File: config.mk
export PLATFORM = asap7
export DESIGN_NAME = lsu_mem_ctrl
export DESIGN_NICKNAME = d
export VERILOG_FILES = /design/src/rtl/lsu_pkg.sv /design/src/rtl/lsu_load_align.sv /design/src/rtl/lsu_mem_ctrl.sv
export SDC_FILE = /design/constraint.sdc
export NUM_CORES = 1
export LEC_CHECK = 0
export BUFFER_PORTS_ARGS = -buffer_cell BUFx4_ASAP7_75t_R
export CORE_ASPECT_RATIO = 1.4
export CORE_UTILIZATION = 40
export CORNER = TC
export CTS_BUF_LIST = BUFx4_ASAP7_75t_R BUFx8_ASAP7_75t_R
export CTS_CLUSTER_SIZE = 30
export DETAILED_ROUTE_END_ITERATION = 8
export PLACE_DENSITY = 0.65
export SLEW_MARGIN = 20
export SYNTH_ARGS = -nofsm -noshare
export SYNTH_HDL_FRONTEND = slang
export SYNTH_HIERARCHICAL = 1
export SYNTH_MINIMUM_KEEP_SIZE = 0
export SYNTH_SLANG_ARGS = --single-unit
export TNS_END_PERCENT = 100
File: constraint.sdc
# times in ps, capacitances in fF
create_clock -name clk -period 407 [get_ports clk]
set_clock_uncertainty 5 [all_clocks]
set_input_delay 20.35 -clock clk [delete_from_list [all_inputs] [get_ports clk]]
set_output_delay 20.35 -clock clk [all_outputs]
set_load 3 [all_outputs]
File: src/rtl/lsu_pkg.sv
// Shared definitions for the load/store sequencer: op codes, error codes,
// FSM state encoding and small op-classification helpers.
package lsu_pkg;

  typedef enum logic [2:0] {
    LSU_LW  = 3'd0,
    LSU_LB  = 3'd1,
    LSU_LBU = 3'd2,
    LSU_LH  = 3'd3,
    LSU_LHU = 3'd4,
    LSU_SW  = 3'd5,
    LSU_SB  = 3'd6,
    LSU_SH  = 3'd7
  } lsu_op_e;

  localparam logic [1:0] ERR_OK       = 2'd0;
  localparam logic [1:0] ERR_MISALIGN = 2'd1;
  localparam logic [1:0] ERR_TIMEOUT  = 2'd2;

  typedef enum logic [1:0] {
    ST_IDLE   = 2'd0,
    ST_ACCESS = 2'd1,
    ST_RESP   = 2'd2
  } lsu_state_e;

  function automatic logic is_store(input lsu_op_e op);
    logic res;
    res = (op == LSU_SW) || (op == LSU_SB) || (op == LSU_SH);
    return res;
  endfunction

  // Halves need an even address, words need the low two bits clear.
  function automatic logic is_misaligned(input lsu_op_e op, input logic [1:0] lo);
    logic res;
    res = 1'b0;
    case (op)
      LSU_LH, LSU_LHU, LSU_SH: res = lo[0];
      LSU_LW, LSU_SW:          res = (lo != 2'b00);
      default:                 res = 1'b0;
    endcase
    return res;
  endfunction

endpackage

File: src/rtl/lsu_load_align.sv
// Load result alignment: picks the big-endian byte/half lane out of the
// returned memory word and sign- or zero-extends it. Stores yield zero.
module lsu_load_align
  import lsu_pkg::*;
(
  input  logic [31:0] word,
  input  lsu_op_e     op,
  input  logic [1:0]  addr_lo,
  output logic [31:0] result
);

  logic [7:0]  byte_sel;
  logic [15:0] half_sel;

  // Lane selection (lane 0 is the most significant byte) and extension
  always_comb begin
    byte_sel = 8'h00;
    case (addr_lo)
      2'd0:    byte_sel = word[31:24];
      2'd1:    byte_sel = word[23:16];
      2'd2:    byte_sel = word[15:8];
      default: byte_sel = word[7:0];
    endcase
    half_sel = addr_lo[1] ? word[15:0] : word[31:16];

    result = 32'h0000_0000;
    case (op)
      LSU_LW:  result = word;
      LSU_LB:  result = {{24{byte_sel[7]}}, byte_sel};
      LSU_LBU: result = {24'h00_0000, byte_sel};
      LSU_LH:  result = {{16{half_sel[15]}}, half_sel};
      LSU_LHU: result = {16'h0000, half_sel};
      default: result = 32'h0000_0000;
    endcase
  end

endmodule

File: src/rtl/lsu_mem_ctrl.sv
// Load/store sequencer between the MEM stage and a single-port data memory.
// IDLE -> ACCESS (hold request until ack or timeout) -> RESP (done pulse).
// Optional build macro LSU_MISALIGN_TRAP_EN: misaligned requests skip the
// memory cycle and complete with err=1; otherwise low address bits that do
// not fit the access size are ignored.
module lsu_mem_ctrl
  import lsu_pkg::*;
#(
  parameter int TIMEOUT = 16,
  parameter int CNT_W   = 5
) (
  input  logic        clk,
  input  logic        rst_n,
  input  logic        req_valid,
  input  logic [2:0]  req_op,
  input  logic [31:0] req_addr,
  input  logic [31:0] req_wdata,
  output logic        stall,
  output logic        done,
  output logic [1:0]  err,
  output logic [31:0] rdata,
  output logic        mem_req,
  output logic        mem_we,
  output logic [31:0] mem_addr,
  output logic [3:0]  mem_be,
  output logic [31:0] mem_wdata,
  input  logic        mem_ack,
  input  logic [31:0] mem_rdata
);

  lsu_state_e        state, state_nxt;
  lsu_op_e           req_op_e;
  lsu_op_e           op_q;
  logic [1:0]        addr_lo_q;
  logic [CNT_W-1:0]  cnt;
  logic              trap;
  logic              start_acc, start_trap, ack_hit, to_hit;
  logic [3:0]        be_nxt;
  logic [31:0]       wdata_nxt;
  logic [31:0]       load_res;

  assign req_op_e = lsu_op_e'(req_op);

`ifdef LSU_MISALIGN_TRAP_EN
  assign trap = is_misaligned(req_op_e, req_addr[1:0]);
`else
  assign trap = 1'b0;
`endif

  // State register
  always_ff @(posedge clk or negedge rst_n) begin
    if (!rst_n) state <= ST_IDLE;
    else        state <= state_nxt;
  end

  // Next state, stall/done and the per-cycle events the datapath acts on
  always_comb begin
    state_nxt  = state;
    stall      = 1'b0;
    done       = 1'b0;
    start_acc  = 1'b0;
    start_trap = 1'b0;
    ack_hit    = 1'b0;
    to_hit     = 1'b0;
    case (state)
      ST_IDLE: begin
        if (req_valid && rst_n) begin
          stall = 1'b1;
          if (trap) begin
            start_trap = 1'b1;
            state_nxt  = ST_RESP;
          end else begin
            start_acc = 1'b1;
            state_nxt = ST_ACCESS;
          end
        end
      end
      ST_ACCESS: begin
        stall = 1'b1;
        // An ack on the last allowed cycle still counts as success.
        if (mem_ack) begin
          ack_hit   = 1'b1;
          state_nxt = ST_RESP;
        end else if (cnt == CNT_W'(TIMEOUT - 1)) begin
          to_hit    = 1'b1;
          state_nxt = ST_RESP;
        end
      end
      ST_RESP: begin
        done      = 1'b1;
        state_nxt = ST_IDLE;
      end
      default: state_nxt = ST_IDLE;
    endcase
  end

  // Byte enables and replicated store data for the incoming request
  always_comb begin
    be_nxt    = 4'b1111;
    wdata_nxt = 32'h0000_0000;
    case (req_op_e)
      LSU_LB, LSU_LBU, LSU_SB: be_nxt = 4'b1000 >> req_addr[1:0];
      LSU_LH, LSU_LHU, LSU_SH: be_nxt = req_addr[1] ? 4'b0011 : 4'b1100;
      default:                 be_nxt = 4'b1111;
    endcase
    case (req_op_e)
      LSU_SW:  wdata_nxt = req_wdata;
      LSU_SB:  wdata_nxt = {4{req_wdata[7:0]}};
      LSU_SH:  wdata_nxt = {2{req_wdata[15:0]}};
      default: wdata_nxt = 32'h0000_0000;
    endcase
  end

  lsu_load_align u_load_align (
    .word    (mem_rdata),
    .op      (op_q),
    .addr_lo (addr_lo_q),
    .result  (load_res)
  );

  // Memory handshake registers, timeout counter and response registers
  always_ff @(posedge clk or negedge rst_n) begin
    if (!rst_n) begin
      mem_req   <= 1'b0;
      mem_we    <= 1'b0;
      mem_addr  <= 32'h0000_0000;
      mem_be    <= 4'b0000;
      mem_wdata <= 32'h0000_0000;
      op_q      <= LSU_LW;
      addr_lo_q <= 2'b00;
      cnt       <= '0;
      err       <= ERR_OK;
      rdata     <= 32'h0000_0000;
    end else begin
      if (start_acc) begin
        mem_req   <= 1'b1;
        mem_we    <= is_store(req_op_e);
        mem_addr  <= {req_addr[31:2], 2'b00};
        mem_be    <= be_nxt;
        mem_wdata <= wdata_nxt;
        op_q      <= req_op_e;
        addr_lo_q <= req_addr[1:0];
        cnt       <= '0;
      end
      if (start_trap) begin
        err   <= ERR_MISALIGN;
        rdata <= 32'h0000_0000;
      end
      if (ack_hit) begin
        mem_req <= 1'b0;
        mem_we  <= 1'b0;
        rdata   <= load_res;
        err     <= ERR_OK;
      end else if (to_hit) begin
        mem_req <= 1'b0;
        mem_we  <= 1'b0;
        rdata   <= 32'h0000_0000;
        err     <= ERR_TIMEOUT;
      end else if (state == ST_ACCESS) begin
        cnt <= cnt + CNT_W'(1);
      end
      // Response fields are only meaningful alongside done.
      if (state == ST_RESP) begin
        err   <= ERR_OK;
        rdata <= 32'h0000_0000;
      end
    end
  end

endmodule
File: asap7_excerpts/config.mk
# Excerpt of asap7/config.mk
# The design's config.mk overrides what is set with ?=.
export DONT_USE_CELLS          = *x1p*_ASAP7* *xp*_ASAP7*
export DONT_USE_CELLS          += SDF* ICG*
export IO_PLACER_H             ?= M4
export IO_PLACER_V             ?= M5
export MIN_ROUTING_LAYER       ?= M2
export MIN_CLK_ROUTING_LAYER   ?= M4
export MAX_ROUTING_LAYER       ?= M7
File: asap7_excerpts/tech.lef
# Excerpt of asap7/lef/asap7_tech_1x_201209.lef
LAYER M1
  TYPE ROUTING ;
  DIRECTION VERTICAL ;
  PITCH 0.036 ;
  WIDTH 0.018 ;
END M1
LAYER M2
  TYPE ROUTING ;
  DIRECTION HORIZONTAL ;
  WIDTH 0.018 ;
  PITCH 0.045 0.036 ;
END M2
LAYER M3
  TYPE ROUTING ;
  DIRECTION VERTICAL ;
  PITCH 0.036 ;
  WIDTH 0.018 ;
END M3
LAYER M4
  TYPE ROUTING ;
  DIRECTION HORIZONTAL ;
  PITCH 0.048 ;
  WIDTH 0.024 ;
END M4
LAYER M5
  TYPE ROUTING ;
  DIRECTION VERTICAL ;
  PITCH 0.048 ;
  WIDTH 0.024 ;
END M5
LAYER M6
  TYPE ROUTING ;
  DIRECTION HORIZONTAL ;
  PITCH 0.064 ;
  WIDTH 0.032 ;
END M6
LAYER M7
  TYPE ROUTING ;
  DIRECTION VERTICAL ;
  PITCH 0.064 ;
  WIDTH 0.032 ;
  TYPE ROUTING ;
  DIRECTION VERTICAL ;
END M7
# Excerpt of asap7/lef/asap7sc7p5t_28_R_1x_220121a.lef
SITE asap7sc7p5t
  CLASS CORE ;
  SIZE 0.054 BY 0.270 ;
END asap7sc7p5t
File: asap7_excerpts/setRC.tcl
# Excerpt of asap7/setRC.tcl
# Resistance in kohm and capacitance in fF, per um of wire. Final timing uses extracted values instead.
set_layer_rc -layer M2 -resistance 4.62311E-02 -capacitance 1.84542E-01
set_layer_rc -layer M3 -resistance 3.63251E-02 -capacitance 1.53955E-01
set_layer_rc -layer M4 -resistance 2.03083E-02 -capacitance 1.89434E-01
set_layer_rc -layer M5 -resistance 1.93005E-02 -capacitance 1.71593E-01
set_layer_rc -layer M6 -resistance 1.18619E-02 -capacitance 1.76146E-01
set_layer_rc -layer M7 -resistance 1.25311E-02 -capacitance 1.47030E-01
set_wire_rc -signal -resistance 3.23151E-02 -capacitance 1.73323E-01
set_wire_rc -clock -resistance 5.13971E-02 -capacitance 1.44549E-01
File: asap7_excerpts/cells.lib
/* Parts of the Liberty data used for synthesis and timing (excerpt, values as in the source). It
   holds, for a selection of cell families, the type with the most instances after synthesis. Some
   cells of the worst setup path after synthesis are included. Some of that path's arcs have their
   delay table, with only the index points near the path's slews and loads. Of an arc's conditions,
   only those that set its delay on the path are kept. All files have the units and conditions of
   the first. Everything else is left out. */
/* asap7/lib/NLDM/asap7sc7p5t_AO_RVT_TT_nldm_211120.lib.gz */
library (asap7sc7p5t_AO_RVT_TT_nldm_211120) {
  delay_model : table_lookup;
  capacitive_load_unit (1,ff);
  leakage_power_unit : "1pW";
  time_unit : "1ps";
  voltage_unit : "1V";
  nom_temperature : 25;
  nom_voltage : 0.7;
  operating_conditions (PVT_0P7V_25C) {
    process : 1;
    temperature : 25;
    voltage : 0.7;
  }
  lu_table_template (delay_template_7x7_x1) {
    variable_1 : input_net_transition;
    variable_2 : total_output_net_capacitance;
  }
  cell (AO21x1_ASAP7_75t_R) {
    area : 0.08748;
    leakage_power () {
      value : 121.333;
    }
    pin (Y) {
      direction : output;
      function : "(A1 * A2) + (B)";
      max_capacitance : 46.08;
    }
    pin (A1) {
      direction : input;
      capacitance : 0.556025;
    }
    pin (A2) {
      direction : input;
      capacitance : 0.57002;
    }
    pin (B) {
      direction : input;
      capacitance : 0.570737;
    }
  }
  cell (AO21x2_ASAP7_75t_R) {
    area : 0.10206;
    pin (Y) {
      direction : output;
      function : "(A1 * A2) + (B)";
      max_capacitance : 92.16;
      timing () {
        related_pin : "B";
        timing_sense : positive_unate;
        timing_type : combinational;
        when : "(!A1 * A2)";
        cell_rise (delay_template_7x7_x1) {
          index_1 ("5, 10, 20");
          index_2 ("1.44, 2.88");
          values ( \
            "15.6328, 18.9114", \
            "17.4474, 20.7418", \
            "20.6927, 23.9607" \
          );
        }
      }
    }
    pin (A1) {
      direction : input;
      capacitance : 0.556339;
    }
    pin (A2) {
      direction : input;
      capacitance : 0.5718;
    }
    pin (B) {
      direction : input;
      capacitance : 0.572446;
    }
  }
}
/* asap7/lib/NLDM/asap7sc7p5t_INVBUF_RVT_TT_nldm_220122.lib.gz */
library (asap7sc7p5t_INVBUF_RVT_TT_nldm_211120) {
  lu_table_template (delay_template_7x7_x1) {
    variable_1 : input_net_transition;
    variable_2 : total_output_net_capacitance;
  }
  cell (BUFx12f_ASAP7_75t_R) {
    area : 0.26244;
    pin (Y) {
      direction : output;
      function : "A";
      max_capacitance : 368.64;
      timing () {
        related_pin : "A";
        timing_sense : positive_unate;
        timing_type : combinational;
        cell_rise (delay_template_7x7_x1) {
          index_1 ("10, 20, 40");
          index_2 ("5.76, 11.52, 23.04");
          values ( \
            "16.961, 19.547, 24.0485", \
            "20.194, 22.7676, 27.2723", \
            "25.062, 27.7024, 32.2982" \
          );
        }
      }
    }
    pin (A) {
      direction : input;
      capacitance : 2.34288;
    }
  }
  cell (BUFx2_ASAP7_75t_R) {
    area : 0.0729;
    leakage_power () {
      value : 136.426;
    }
    pin (Y) {
      direction : output;
      function : "A";
      max_capacitance : 92.16;
    }
    pin (A) {
      direction : input;
      capacitance : 0.534279;
    }
  }
  cell (INVx1_ASAP7_75t_R) {
    area : 0.04374;
    leakage_power () {
      value : 51.1588;
    }
    pin (Y) {
      direction : output;
      function : "!A";
      max_capacitance : 46.08;
      timing () {
        related_pin : "A";
        timing_sense : negative_unate;
        timing_type : combinational;
        cell_rise (delay_template_7x7_x1) {
          index_1 ("20, 40");
          index_2 ("1.44, 2.88, 5.76");
          values ( \
            "15.2686, 21.1646, 32.4575", \
            "20.6986, 28.2361, 39.9619" \
          );
        }
      }
    }
    pin (A) {
      direction : input;
      capacitance : 0.619928;
    }
  }
}
/* asap7/lib/NLDM/asap7sc7p5t_OA_RVT_TT_nldm_211120.lib.gz */
library (asap7sc7p5t_OA_RVT_TT_nldm_211120) {
  lu_table_template (delay_template_7x7_x1) {
    variable_1 : input_net_transition;
    variable_2 : total_output_net_capacitance;
  }
  cell (OAI22x1_ASAP7_75t_R) {
    area : 0.1458;
    pin (Y) {
      direction : output;
      function : "(!A1 * !A2) + (!B1 * !B2)";
      max_capacitance : 46.08;
      timing () {
        related_pin : "B1";
        timing_sense : negative_unate;
        timing_type : combinational;
        when : "(A1 * A2 * !B2)";
        cell_rise (delay_template_7x7_x1) {
          index_1 ("20, 40, 80");
          index_2 ("0.72, 1.44, 2.88");
          values ( \
            "16.0716, 18.9829, 24.6691", \
            "20.0724, 23.5159, 29.8229", \
            "25.8012, 30.104, 37.6969" \
          );
        }
      }
    }
    pin (A1) {
      direction : input;
      capacitance : 1.07027;
    }
    pin (A2) {
      direction : input;
      capacitance : 1.2082;
    }
    pin (B1) {
      direction : input;
      capacitance : 0.978748;
    }
    pin (B2) {
      direction : input;
      capacitance : 1.12179;
    }
  }
}
/* asap7/lib/NLDM/asap7sc7p5t_SEQ_RVT_TT_nldm_220123.lib */
library (asap7sc7p5t_SEQ_RVT_TT_nldm_220123) {
  lu_table_template (delay_template_7x7) {
    variable_1 : input_net_transition;
    variable_2 : total_output_net_capacitance;
  }
  cell (DFFASRHQNx1_ASAP7_75t_R) {
    area : 0.37908;
    leakage_power () {
      value : 288.555;
    }
    pin (QN) {
      direction : output;
      function : "IQN";
      max_capacitance : 46.08;
      timing () {
        related_pin : "CLK";
        timing_sense : non_unate;
        timing_type : rising_edge;
        cell_fall (delay_template_7x7) {
          index_1 ("5, 10, 20");
          index_2 ("0.72, 1.44");
          values ( \
            "52.3163, 58.133", \
            "54.0278, 59.8579", \
            "57.3852, 63.2169" \
          );
        }
      }
    }
    pin (CLK) {
      direction : input;
      capacitance : 0.462899;
    }
    pin (D) {
      direction : input;
      capacitance : 0.561679;
    }
    pin (RESETN) {
      direction : input;
      capacitance : 0.73979;
    }
    pin (SETN) {
      direction : input;
      capacitance : 1.07945;
    }
    ff (IQN,IQNN) {
      clear : "!SETN";
      clocked_on : "CLK";
      next_state : "!D";
      preset : "!RESETN";
    }
  }
}
/* asap7/lib/NLDM/asap7sc7p5t_SIMPLE_RVT_TT_nldm_211120.lib.gz */
library (asap7sc7p5t_SIMPLE_RVT_TT_nldm_211120) {
  cell (AND2x2_ASAP7_75t_R) {
    area : 0.08748;
    leakage_power () {
      value : 149.786;
    }
    pin (Y) {
      direction : output;
      function : "(A * B)";
      max_capacitance : 92.16;
    }
    pin (A) {
      direction : input;
      capacitance : 0.483326;
    }
    pin (B) {
      direction : input;
      capacitance : 0.526322;
    }
  }
}
**Use of the excerpt's cells after synthesis**

Cells by type:

| cell type | count | total area (um^2) |
|---|---|---|
| INVx1 | 119 | 5.205 |
| DFFASRHQNx1 | 113 | 42.836 |
| AO21x1 | 81 | 7.086 |
| AND2x2 | 69 | 6.036 |
| BUFx2 | 38 | 2.770 |
| OAI22x1 | 32 | 4.666 |
| AO21x2 | 10 | 1.021 |
| BUFx12f | 4 | 1.050 |
| other types (26) | 179 | 22.001 |
| total | 645 | 92.670 |

**Worst setup path after synthesis, arc by arc**

No wires, ideal clock.

- Path type: register to register
- Clock arrival at the launching flip-flop: 0.0 ps

Arcs:

| cell type | timing arc | edges | input transition (ps) | fanout | output load (fF) | cell delay (ps) |
|---|---|---|---|---|---|---|
| DFFASRHQNx1 | CLK -> QN | rise -> fall | 0.0 | 1 | 0.62 | 49.8 |
| INVx1 | A -> Y | fall -> rise | 20.3 | 9 | 5.69 | 32.3 |
| AND2x2 | B -> Y | rise -> rise | 52.5 | 1 | 0.81 | 29.7 |
| AO211x2 | B -> Y | rise -> rise | 10.5 | 3 | 1.68 | 25.3 |
| AO32x1 | A1 -> Y | rise -> rise | 14.4 | 1 | 1.20 | 27.5 |
| BUFx6f | A -> Y | rise -> rise | 18.0 | 8 | 6.29 | 21.9 |
| BUFx12f | A -> Y | rise -> rise | 13.6 | 10 | 5.65 | 18.1 |
| AO21x2 | B -> Y | rise -> rise | 9.4 | 1 | 0.98 | 16.2 |
| AOI22x1 | B1 -> Y | rise -> fall | 10.5 | 1 | 0.98 | 11.3 |
| OAI22x1 | B1 -> Y | fall -> rise | 24.6 | 1 | 0.56 | 16.3 |

- Arrival: 248.4 ps
- Required time: 375.2 ps
- Setup slack: 126.8 ps

==> results.ini <==
[timing]
min_period_over_period_pct=87.2
setup_viol=0
max_freq_mhz=2820
hold_violations=0
rsz0062_at_grt=false
totalNegativeSetupSlack_ps=0
slew_viol_final=0
worstMarginPinSlew_ps=205
slew_headroom_pct=36.0
period_minus_slack_ps=355

[setup_path]
critPathRequiredTime_ps=382
endpoint_kind=output port
critPathLaunchType=flop
path_class=flop to output port
cp_max_fo=33
cp.arrival_ps=329

[route]
dr.pass1.iters=4
drc=0
wl_per_cell_um=2.01
num_vias=8015
antenna_left=0
first_iter_violations=195
drt-total-wl_mm=2.54
via_per_inst=6.34

[synth]
ys_ff_latch=113
synth_ff_type=DFFASRHQNx1
synth_warnings=33
synth.distinct_cells=34
ys_async_sr_fraction_pct=100
ys_seq_area_share_pct=46.2
synth_area_leaders=DFFASRHQNx1, AO21x1, AND2x2
yosysTopAreaCell=DFFASRHQNx1
synth_area_sq_um=92.7
synthTopCellsByCount=INVx1, DFFASRHQNx1, AO21x1, AND2x2, BUFx2
synth.most_common_cell=INVx1
syn_inst=645
postSynthAreaPerCell_sq_um=0.144
netlist.area_leader.share_pct=46.2

[cts]
h-tree-depth=4
cts.sinks=113
cts_buffers=17
cts_root_buffer=BUFx4
post-cts-setup-buffer-count=0
clock_latency_ps=77
path_clk_slew_ps=14
cts_hold_buf=158
cts_buffer_depth=2
cts_resized=0
cts_tree=built

[die]
rows=66
die_y_um=20.0
start_util_pct=40.6
design.die.area_sq_um=297
ios=209
die_x_um=14.9
coreArea_sq_um=228

[hold_path]
hp-class=primary input to flop

[final_layout]
diodes=0
fin_nets=1223
drive_gt1_share_pct=48.9
fillCellCount=1181
syn2layout_area_growth_pct=47.0
postLayoutCoreUtil_pct=59.7
fin_area_sq_um=136

[power_and_ir_drop]
ir_drop_mv=2.59
switching_share_pct=36.1
leakagePower_nw=106
power_density_mw_per_mm2=10600
power.switching_w=0.000520
combPwrFrac_pct=47.7
fin_total_pwr_w=0.00144
power_frac_clock_pct=22.1
pwr-share-seq_pct=30.2
power.internal_w=0.000921

[grt]
grt_pass1_wl_mm=3.95
grt_pass1_vias=7693
grt_max_degree=114
grt_util_all_layers_pct=10.3
gr-total-overflow=0

[run]
max_cap_violations=0

[place]
post_dp_cell_area_sq_um=119
gp_congestion=0.566
dp_hpwl_mm=1.75
io_buffers=205

[outcome]
outcome=finished clean

## final timing paths
path	startpoint	to	slack, ps	cells after the start
worst min register to register	rdata[30]$_DFFE_PN0P_	rdata[30]$_DFFE_PN0P_	52	1
min in group asynchronous	rst_n	cnt[0]$_DFF_PN0_	14	4
worst max-delay path	state[1]$_DFFE_PN0P_	done	52	5
max in group asynchronous	rst_n	mem_addr[26]$_DFFE_PN0P_	318	4
worst max register to register	op_q[2]$_DFFE_PN0P_	rdata[21]$_DFFE_PN0P_	75	7
worst min-delay path	req_addr[0]	mem_be[0]$_DFFE_PN0P_	5	5
## critical path: stages (launching register included)
cell	delay [ps]
DFFASRHQNx1	88
INVx2	20
BUFx3	58
NAND2x1	41
INVx1	14
BUFx4	30
## layer usage
metal | GRT usage [%] | routed length (um) | vias up
M7 | 0 | 0 | -
M6 | 0 | 0 | 0
M5 | 3.86 | 128 | 2
M4 | 4.69 | 259 | 119
M3 | 21.6 | 1300 | 501
M2 | 20.4 | 850 | 4335
M1 | - | - | 3058
## power by group through the flow
stage	clock (W)	combinational [W]	sequential (W)
3_5_place_dp	0	0.000652	0.000441
3_3_place_gp	0	0.000651	0.000440
2_1_floorplan	0	0.000455	0.000435
6_report	0.000318	0.000687	0.000436
5_1_grt	0.000334	0.000717	0.000440
4_1_cts	0.000323	0.000686	0.000436
## area by class of cell
type,instances,area [sq um],share of cell area [%]
flip-flops and latches,113,42.8,31.4
repair buffers,391,34.9,25.6
inverters,123,5.47,4.01
clock buffers,25,4.08,3.00
well taps,132,3.85,2.83
multi-input cells,358,39.7,29.1
tie cells,116,5.07,3.72
clock inverters,6,0.350,0.257
## logic make-up after synthesis
group,after synthesis,synth area share [%]
xor+xnor,3,0.519
simple gates,109,10.4
fa+ha+maj,1,0.142
compound gates,245,31.8
flops,113,46.2
buf+inv,172,10.9
other cells,2,0.0944
## stage by stage
stage                     worst slack (ps)  cells  hold slack (ps)
after floorplan                        127    759            -5.81
after global placement                90.4   1059             48.0
after detailed placement              90.2   1059             48.5
after CTS                             44.4   1248            0.115
after global routing                  36.9   1264            0.476
final                                 52.3   1264             5.30
## sequential cells by signal (all words and copies together), names as in the netlist
signal     count
mem_req        1
state          2
addr_lo_q      2
mem_wdata     32
op_q           3
rdata         32
mem_be         4
mem_addr      30
mem_we         1
cnt            5
err            1
## cell usage in the layout (no fill, tap or decap), drive strengths merged
cell type / count
AO22: 10
MAJ: 1
OR3: 6
AND4: 1
BUF: 416
XOR2: 3
OA21: 19
AND3: 11
NAND2: 3
NOR2: 13
AO211: 4
AO221: 15
AO32: 17
AND2: 69
OR2: 4
OR4: 2
TIELO: 3
AO21: 91
TIEHI: 113
INV: 129
DFFASRHQN: 113
AO222: 11
AOI22: 36
OAI21: 3
OA211: 5
AOI21: 2
OAI22: 32
No activity file was read; power rests on OpenSTA's default activity.
